`config.mk`:
```
export PLATFORM = asap7
export DESIGN_NAME = rotate_left_unit
export DESIGN_NICKNAME = d
export VERILOG_FILES = /design/src/rtl/rotate_pkg.sv /design/src/rtl/rotate_left_stages.sv /design/src/rtl/rotate_left_unit.sv
export SDC_FILE = /design/constraint.sdc
export NUM_CORES = 1
export LEC_CHECK = 0
export ABC_CLOCK_PERIOD_IN_PS = 250
export BUFFER_PORTS_ARGS = -buffer_cell BUFx2_ASAP7_75t_R
export CAP_MARGIN = 20
export CORE_UTILIZATION = 26
export CORNER = WC
export CTS_CLUSTER_DIAMETER = 40
export CTS_CLUSTER_SIZE = 20
export DETAILED_ROUTE_END_ITERATION = 7
export GPL_TIMING_DRIVEN = 0
export PLACE_DENSITY = 0.61
export SLEW_MARGIN = 40
export SYNTH_ARGS = -nofsm -noshare
export SYNTH_HDL_FRONTEND = slang
export SYNTH_SLANG_ARGS = --single-unit
```
`constraint.sdc`:
```
# times in ps, capacitances in fF
create_clock -name clk -period 250 [get_ports clk]
set_input_delay 50 -clock clk [delete_from_list [all_inputs] [get_ports clk]]
set_output_delay 50 -clock clk [all_outputs]
set_load 2 [all_outputs]
```
`src/rtl/rotate_pkg.sv`:
```
// Shared constants and the bit-level rotate reference used by the checker.
package rotate_pkg;

    localparam int ROT_WIDTH_DEF = 8;
    localparam int ROT_AMT_W_DEF = 3;
    localparam int ROT_MAX_W     = 64;

    // Rotate the low 'width' bits of data left by amt (reduced mod width).
    function automatic logic [ROT_MAX_W-1:0] rot_l(input logic [ROT_MAX_W-1:0] data,
                                                   input int unsigned amt,
                                                   input int unsigned width);
        logic [ROT_MAX_W-1:0] res;
        res = {ROT_MAX_W{1'b0}};
        for (int unsigned i = 0; i < width; i++) begin
            res[(i + amt) % width] = data[i];
        end
        return res;
    endfunction

endpackage

```
`src/rtl/rotate_left_stages.sv`:
```
// Combinational log-depth left rotator: amount reduced mod WIDTH, then one
// fixed-rotate mux stage per amount bit.
module rotate_left_stages
    import rotate_pkg::*;
#(
    parameter int WIDTH = ROT_WIDTH_DEF,
    parameter int AMT_W = $clog2(WIDTH)
) (
    input  logic [WIDTH-1:0] a,
    input  logic [AMT_W-1:0] amt,
    output logic [WIDTH-1:0] y
);

    logic [AMT_W-1:0] amt_red_s;
    logic [WIDTH-1:0] stage_s [0:AMT_W];

    assign amt_red_s  = AMT_W'(32'(amt) % 32'(WIDTH));
    assign stage_s[0] = a;

    for (genvar k = 0; k < AMT_W; k++) begin : g_stage
        // Stage shift taken mod WIDTH so a zero shift degenerates to a wire.
        localparam int SH = (2 ** k) % WIDTH;
        logic [WIDTH-1:0] rot_s;
        assign rot_s          = (stage_s[k] << SH) | (stage_s[k] >> (WIDTH - SH));
        assign stage_s[k + 1] = amt_red_s[k] ? rot_s : stage_s[k];
    end

    assign y = stage_s[AMT_W];

endmodule

```
`src/rtl/rotate_left_unit.sv`:
```
// Registered barrel rotator. Define ROTATE_LEFT_BIDIR_EN to add the dir port
// (dir=1 rotates right, realised as a left rotate by WIDTH - amt).
module rotate_left_unit
    import rotate_pkg::*;
#(
    parameter int WIDTH = ROT_WIDTH_DEF,
    parameter int AMT_W = $clog2(WIDTH)
) (
    input  logic             clk,
    input  logic             rst_n,
    input  logic             in_valid,
    input  logic [WIDTH-1:0] a,
    input  logic [AMT_W-1:0] amt,
`ifdef ROTATE_LEFT_BIDIR_EN
    input  logic             dir,
`endif
    output logic [WIDTH-1:0] y,
    output logic             out_valid
);

    logic [31:0]      amt_mod_s;
    logic [31:0]      amt_left_s;
    logic [AMT_W-1:0] amt_eff_s;
    logic [WIDTH-1:0] rot_s;
    logic [WIDTH-1:0] y_d,         y_q;
    logic             out_valid_d, out_valid_q;

    // Fold direction into an equivalent left-rotate amount.
    always_comb begin
        amt_mod_s  = 32'(amt) % 32'(WIDTH);
        amt_left_s = amt_mod_s;
`ifdef ROTATE_LEFT_BIDIR_EN
        if (dir) begin
            amt_left_s = (32'(WIDTH) - amt_mod_s) % 32'(WIDTH);
        end else begin
            amt_left_s = amt_mod_s;
        end
`endif
        amt_eff_s = AMT_W'(amt_left_s);
    end

    rotate_left_stages #(
        .WIDTH (WIDTH),
        .AMT_W (AMT_W)
    ) u_stages (
        .a   (a),
        .amt (amt_eff_s),
        .y   (rot_s)
    );

    // Result holds across idle cycles; valid is a single-cycle strobe.
    always_comb begin
        out_valid_d = in_valid;
        if (in_valid) begin
            y_d = rot_s;
        end else begin
            y_d = y_q;
        end
    end

    // Output stage register.
    always_ff @(posedge clk or negedge rst_n) begin
        if (!rst_n) begin
            y_q         <= {WIDTH{1'b0}};
            out_valid_q <= 1'b0;
        end else begin
            y_q         <= y_d;
            out_valid_q <= out_valid_d;
        end
    end

    assign y         = y_q;
    assign out_valid = out_valid_q;

endmodule

```
# == Word-level counts from Yosys, hierarchy flattened ==
# Index checks and enable logic that the tools add are counted.
# word_totals
regBits,9
rom_bits,0
mem_bits_rw,0
in_bits,14
memories,0
output_inout_bits,9
elab_cells,8
latchBits,0
# classes
div_mod_pow,0
shift,0
n_eq_ne,0
n_reduce_logical,0
magnitude_cmp,0
addsub,0
bitwise_logic,3
multipliers,0
muxes,3
# ops
operator,n
2-to-1 mux 8 bit,3
bitwise OR 8 x 1 -> 8 bit,1
bitwise OR 8 x 2 -> 8 bit,1
bitwise OR 8 x 4 -> 8 bit,1

# == Depth between registers and ports, before layout ==
# Gate-level depths: netlist (run 1).
# depth
word_depth,6
depth_mapped,5
ltp_nobuf,4

# == Hierarchy ==
# Synthesis (run 1) repeated with hierarchy kept, for this count alone.
# hier_totals
cells_unflattened,89
area_unflattened_um2,11.431
# by_module_without_submodules
module,cells_each,seq_area_each_um2,n_inst,area_each_um2
rotate_left_unit,38,3.412,1,5.905
rotate_left_stages,51,0.000,1,5.526

# == Worst setup path before layout (run 1) ==
# No wires, ideal clock.
# synth_path
path_type,input to register
from,in amt[1]
to,reg y_q[2] (netlist: y[2])
setup_ps,35.7
required_time_ps,214.3
cell_stages,5
setup_slack_ps,-16.8
n_path_buf,1
t_arrival_ps,231.1
path_cell_list,BUFx3 > INVx4 > OA211x2 > AOI21x1 > OA222x2
# synth_between
elab_chain_len,3
# synth_rtl
element,line_no,source
start: declaration,rotate_left_unit.sv:13,"input logic [AMT_W-1:0] amt,"
2-to-1 mux 8 bit *,rotate_left_stages.sv:25,assign stage_s[k + 1] = amt_red_s[k] ? rot_s : stage_s[k];
bitwise OR 8 x 4 -> 8 bit,rotate_left_stages.sv:24,assign rot_s = (stage_s[k] << SH) | (stage_s[k] >> (WIDTH - SH));
2-to-1 mux 8 bit *,rotate_left_stages.sv:25,
end signal: assignment,rotate_left_unit.sv:64,y_q <= {WIDTH{1'b0}};
end signal: assignment,rotate_left_unit.sv:67,y_q <= y_d;
end: declaration,rotate_left_unit.sv:25,"logic [WIDTH-1:0] y_d, y_q;"
# Mark *: on every way between the ends. The rest lies on a longest branch, timed or not.
# A chain may end at the register's enable or synchronous reset.

# == Worst setup path in the final report (run 1) ==
# layout_path
from,reg y_q[2] (netlist: y[2])
to,out y[2]
# layout_rtl
element,line_no,source
end: declaration,rotate_left_unit.sv:17,"output logic [WIDTH-1:0] y,"
# No word-level cell between the ends.

==> results of run 1 <==
-- per-stage QoR --
stage	setup WS, ps	setup TNS (ps)	hold WS, ps	util [%]	power [mW]
2_1_floorplan	0.139	0	21.8	-	0.0623
3_3_place_gp	-50.8	-387	54.3	35.8	0.0734
3_5_place_dp	-53.2	-402	54.6	35.8	0.0737
4_1_cts	-3.06	-6.84	13.3	38.9	0.102
5_1_grt	-13.5	-50.0	11.8	39.7	0.108
6_report	-1.23	-2.97	13.6	39.7	0.104
-- flip-flops by register name, summed over array words and instances (netlist names) --
name,count
out_valid,1
y,8
-- layer usage --
| layer | vias to the layer above | wire (um) | GRT usage, % |
|---|---|---|---|
| M1 | 339 | - | - |
| M2 | 435 | 79 | 8.19 |
| M3 | 41 | 93 | 7.48 |
| M4 | 8 | 21 | 1.69 |
| M5 | 0 | 7 | 2.36 |
| M6 | 0 | 0 | 0 |
| M7 | - | 0 | 0 |
-- worst max-delay path, stage by stage, from the launching register on --
cell	delay, ps
DFFASRHQNx1	90
INVx1	23
BUFx3	32
-- kinds of logic after synthesis --
family / Yosys count
flops: 9
buf+inv: 23
other cells: 1
compound gates: 26
simple gates: 14
-- power by group through the flow --
stage               Combinational [mW]  Sequential, mW  Clock, mW
finish                          0.0450          0.0359     0.0232
global route                    0.0476          0.0360     0.0248
CTS                             0.0430          0.0359     0.0236
detailed placement              0.0372          0.0365          0
global placement                0.0369          0.0365          0
floorplan                       0.0260          0.0363          0
-- worst paths after layout --
kind | end
max | y[2]
min | y[6]$_DFFE_PN0P_
max reg2reg | y[2]$_DFFE_PN0P_
min reg2reg | y[1]$_DFFE_PN0P_
max in group asynchronous | y[7]$_DFFE_PN0P_
min in group clk | out_valid$_DFF_PN0_
-- final cells by class --
type	instances	area share, %
Clock buffer	4	2.05
Multi-Input combinational cell	40	33.8
Tap cell	44	9.01
Sequential cell	9	24.0
Inverter	19	6.24
Tie cell	9	2.76
Timing Repair Buffer	34	18.3
Buffer	4	3.89
-- cells in the final DEF (no fill, tap or decap), drive strengths merged --
cell,synthesis,routed
OA211,12,12
NOR2,4,4
NAND2,10,10
INV,19,19
DFFASRHQN,9,9
BUF,4,42
OA222,8,8
AOI21,4,4
TIEHI,1,9
OA21,2,2
-- timing repair --
action	in CTS	in global routing
gates resized for setup	5	4
setup endpoints to repair	8	9
setup buffers	8	3
hold endpoints to repair	10	0
gates cloned	0	0
hold buffers	2	0
==> flow_summary.yaml, run 1 <==
place:
  dp.cells: 146
  place_congestion: 0.471
  dpl-instance-area_sq_um: 12.9
  dp_hpwl_um: 166
  port_buffers: 21
hold_path:
  worstHoldPathType: "in -> async"
critical_path:
  required_ps: 200
  rrSetupSlack_ps: 13
  end_kind: "output pin"
  r2r_cells: 4
  arrival_ps: 201
  crit_start: "y[2]$_DFFE_PN0P_"
  crit-reg2reg-launch: "y[2]$_DFFE_PN0P_"
  cp_max_fo: 2
  crit_type: "reg -> out"
  start_kind: "flop"
logic_synthesis:
  yosysWarnings: 1
  synth_top_area_share_pct: 35.4
  yosys_register_bits: 9
  yosys.area_share.simple_pct: 13.9
  synth_fa_ha_area_share_pct: 0
  yosys.area.top_type: "DFFASRHQNx1"
  netlist_instances: 73
  async_reset_ff_share_pct: 100
  synth_compound_area_share_pct: 36.0
  yosysMostFrequentCell: "INVx1"
  yosys-top-cells-area: "DFFASRHQNx1 35%, OA211x2 15%, OA222x2 15%"
  synthXorXnorAreaFrac_pct: 0
  synth_comb_area_leader: "compound AO/OA/AOI/OAI gates"
  syn_area_sq_um: 9.64
  synthTopCellsByCount: "18 x INVx1, 12 x OA211x2, 9 x DFFASRHQNx1"
  synth_flop_cell: "DFFASRHQNx1"
  synth_area_per_cell_sq_um: 0.132
  ys_seq_area_share_pct: 35.4
  yosysUniqueCellTypes: 14
run_status:
  status: "finished, violations left"
  violations: "setup timing"
timing:
  report.final.setup_viol: 3
  hold_violations: 0
  relSlewSlack_pct: 75.2
  rsz0062_at_grt: "true"
  final.setup_skew_ps: 0
  max_freq_ghz: 3.98
  worst_pin_slew_ps: 79.4
  slew_violations: 0
  worst_slack_ps: -1.23
  finalCriticalPeriod_ps: 251
  finalCritPeriodShare_pct: 100
power_and_ir_drop:
  intPower_mw: 0.0716
  p_leak_nw: 126
  p_sw_share_pct: 31.0
  power_frac_comb_pct: 43.3
  ir_drop_uv: 1730
  power-per-cell-area_nw_per_um2: 7300
  netSwitchingPower_mw: 0.0323
  clkPwrFrac_pct: 22.3
  pwr-share-seq_pct: 34.5
die:
  fp.dieH_um: 8.09
  dieArea_sq_um: 65.4
  floorplan.die.width_um: 8.09
  coreArea_sq_um: 35.9
  num_io_pins: 23
  rows: 22
  initial_core_util_pct: 26.8
clock_network:
  clock_latency_ps: 56
  clkTransAtPathRegs_ps: 25
  cts_tree: "done"
  cts-root-buf: "BUFx2"
  numCtsBuffers: 3
  cts_sinks: 9
  cts_htree_levels: 1
  clock_path_buffers: 2
cells_and_area:
  nets: 134
  final-seq-area_sq_um: 3.41
  area_delta_synth_final_pct: 47.8
  antenna_cells: 0
  instances_no_fill: 163
  fillCellCount: 201
  final_area_sq_um: 14.2
  drive_gt1_share_pct: 56.3
  multi_input_area_sq_um: 4.81
route:
  wl_um: 200
  postRouteAntennaNets: 0
  num_vias: 823
  drtIter0Drc: 11
  viasPerCell: 5.05
  first_pass_iters: 3
  route.detailed.drc: 0
  drt-wirelength-per-cell_um: 1.23
grt:
  grt_pass1_wl_um: 327
  grt_max_degree: 11
  gr-total-overflow: 0
  track_usage_pct: 4.00
  grt_pass1_vias: 771
job:
  max_cap_viol_count: 0
No activity file was read; power rests on OpenSTA's default activity.
==> run 2: changes to the inputs <==
--- a/config.mk
+++ b/config.mk
@@ -8,6 +8,7 @@
 export ABC_CLOCK_PERIOD_IN_PS = 250
 export BUFFER_PORTS_ARGS = -buffer_cell BUFx2_ASAP7_75t_R
 export CAP_MARGIN = 20
+export CORE_MARGIN = 1
 export CORE_UTILIZATION = 26
 export CORNER = WC
 export CTS_CLUSTER_DIAMETER = 40
==> constraint.sdc (replaced) <==
# times in ps, capacitances in fF
create_clock -name clk -period 250 [get_ports clk]
set_input_delay 37.5 -clock clk [delete_from_list [all_inputs] [get_ports clk]]
set_output_delay 37.5 -clock clk [all_outputs]
set_load 2 [all_outputs]
==> run 2 against run 1 <==
  * Die area stayed put
  * Clock skew unchanged
  * Highest routed layer unchanged
  * The run now ends clean
  * Worst setup slack better by 9.9 ps
  * Via count fell by 4.4%
  * Global-route usage decreased by 0.39 points
  * Critical path depth unchanged
  * Total power decreased by 6.4%
  * Utilization down 2.1 points
  * Maximum frequency up 4.1%
  * Combinational power fell by 14%
  * Clock power shrank 2%
==> flow_summary.yaml, run 2 (synthesis results as in run 1) <==
critical_path:
  arrival_ps: 204
  start_kind: "flop"
  cp_slowest_stage_delay_ps: 88
  crit_chain: "INVx1, BUFx2"
  end_kind: "output pin"
  cp_max_fo: 2
  crit_buf_inv: 2
  cpMaxStageDelayCell: "DFFASRHQNx1"
  required_ps: 213
  crit_type: "reg -> out"
  critPathTopFamily: "flip-flops"
route:
  dr_wl_m4_um: 20
  routed-wl-m3_um: 82
  route.detailed.drc: 0
  first_pass_iters: 2
  wl_m2_um: 71
  viasPerCell: 5.08
  wl_um: 184
  postRouteAntennaNets: 0
  num_vias: 787
  drt-wirelength-per-cell_um: 1.19
  drtIter0Drc: 18
clock_network:
  numCtsBuffers: 3
  cts-root-buf: "BUFx2"
  cts_sinks: 9
  cts_tree: "done"
  clkTransAtPathRegs_ps: 24
  cts_htree_levels: 1
  clock_path_buffers: 2
  clock_latency_ps: 55
die:
  floorplan.die.width_um: 8.09
  dieArea_sq_um: 65.4
  num_io_pins: 23
  coreArea_sq_um: 35.9
  initial_core_util_pct: 26.8
  fp.dieH_um: 8.09
  rows: 22
cells_and_area:
  final_util_pct: 37.6
  layout_common_cells: "31 x BUFx2, 18 x INVx1, 12 x OA211x2"
  final_area_sq_um: 13.5
  area_delta_synth_final_pct: 40.1
  largest_register_ffs: 8
  antenna_cells: 0
  layout_commonest_cell: "BUFx2"
  nets: 126
  drive_gt1_share_pct: 53.2
timing:
  finalCritPeriodShare_pct: 96.5
  worst_pin_slew_ps: 79.2
  finalCriticalPeriod_ps: 241
  slew_violations: 0
  hold_violations: 0
  worst_slack_ps: 8.66
  relSlewSlack_pct: 75.2
  max_freq_ghz: 4.14
  final.setup_skew_ps: 0
  report.final.setup_viol: 0
  timing.hold.ws_ps: 1.76
grt:
  grt_pass1_vias: 758
  grt_max_degree: 11
  track_usage_pct: 3.60
  grt_pass1_wl_um: 303
  gr-total-overflow: 0
place:
  dpl-instance-area_sq_um: 12.8
  dp_hpwl_um: 164
  dp_slack_ps: -39.2
  place_congestion: 0.469
  port_buffers: 21
hold_path:
  worstHoldPathType: "in -> async"
power_and_ir_drop:
  power-per-cell-area_nw_per_um2: 7210
  p_leak_nw: 113
  ir_drop_uv: 1700
run_status:
  status: "finished, final reports clean"
job:
  max_cap_viol_count: 0
==> run 2: cell count changes in the layout (fill, tap and decap cells not counted), sizes merged <==
cell / delta
BUF: -8
==> run 2: final timing paths <==
path                                       start  slack (ps)             endpoint  cells past startpoint
worst min register to register  y[5]$_DFFE_PN0P_         111     y[5]$_DFFE_PN0P_                      2
worst max register to register  y[2]$_DFFE_PN0P_          37     y[2]$_DFFE_PN0P_                      3
worst min-delay path                       rst_n           2     y[2]$_DFFE_PN0P_                      2
worst max-delay path            y[2]$_DFFE_PN0P_           9                 y[2]                      2
min in group clk                        in_valid          11  out_valid$_DFF_PN0_                      2
max in group asynchronous                  rst_n         229  out_valid$_DFF_PN0_                      2
==> run 2: worst reg2reg max path, stage delays in order, from the launching register on <==
cell and delay, ps:
DFFASRHQNx1 88, INVx1 25, BUFx2 30, OA222x2 44
==> run 2: stage by stage <==
| stage | total power, mW | TNS, ps | instances |
|---|---|---|---|
| after detailed placement | 0.0735 | -296 | 146 |
| after floorplan | 0.0621 | 0 | 81 |
| after CTS | 0.0965 | 0 | 152 |
| after global placement | 0.0731 | -282 | 146 |
| after global routing | 0.101 | -0.321 | 155 |
| final | 0.0973 | 0 | 155 |
==> run 2: area by class of cell <==
class / instances / area [sq um]
Timing Repair Buffer: 26 / 1.91
Sequential cell: 9 / 3.41
Buffer: 4 / 0.525
Clock buffer: 4 / 0.292
Fill cell: 180 / 22.4
Tap cell: 44 / 1.28
Tie cell: 9 / 0.394
Multi-Input combinational cell: 40 / 4.81
Inverter: 19 / 0.875
==> run 2: power by group <==
part | leakage [nW] | internal (mW) | total [mW] | switching [mW]
logic | 85.8 | 0.0197 | 0.0389 | 0.0191
registers | 23.8 | 0.0346 | 0.0358 | 0.00117
clock network | 3.77 | 0.0125 | 0.0227 | 0.0101
==> run 2: what timing repair did <==
item	in CTS	in global routing
endpoints found under the hold margin	10	0
setup buffers	0	3
endpoints found under the setup margin	0	3
resized for setup	0	1
hold buffers	2	0
==> run 2: per-layer routing <==
layer  vias up  global-route usage [%]  part of all wire, %
M1         323                       -                    -
M2         413                    7.47                   39
M3          42                    6.56                   45
M4           9                    1.31                   11
M5           0                    2.49                  4.9
M6           0                       0                    0
M7           -                       0                    0
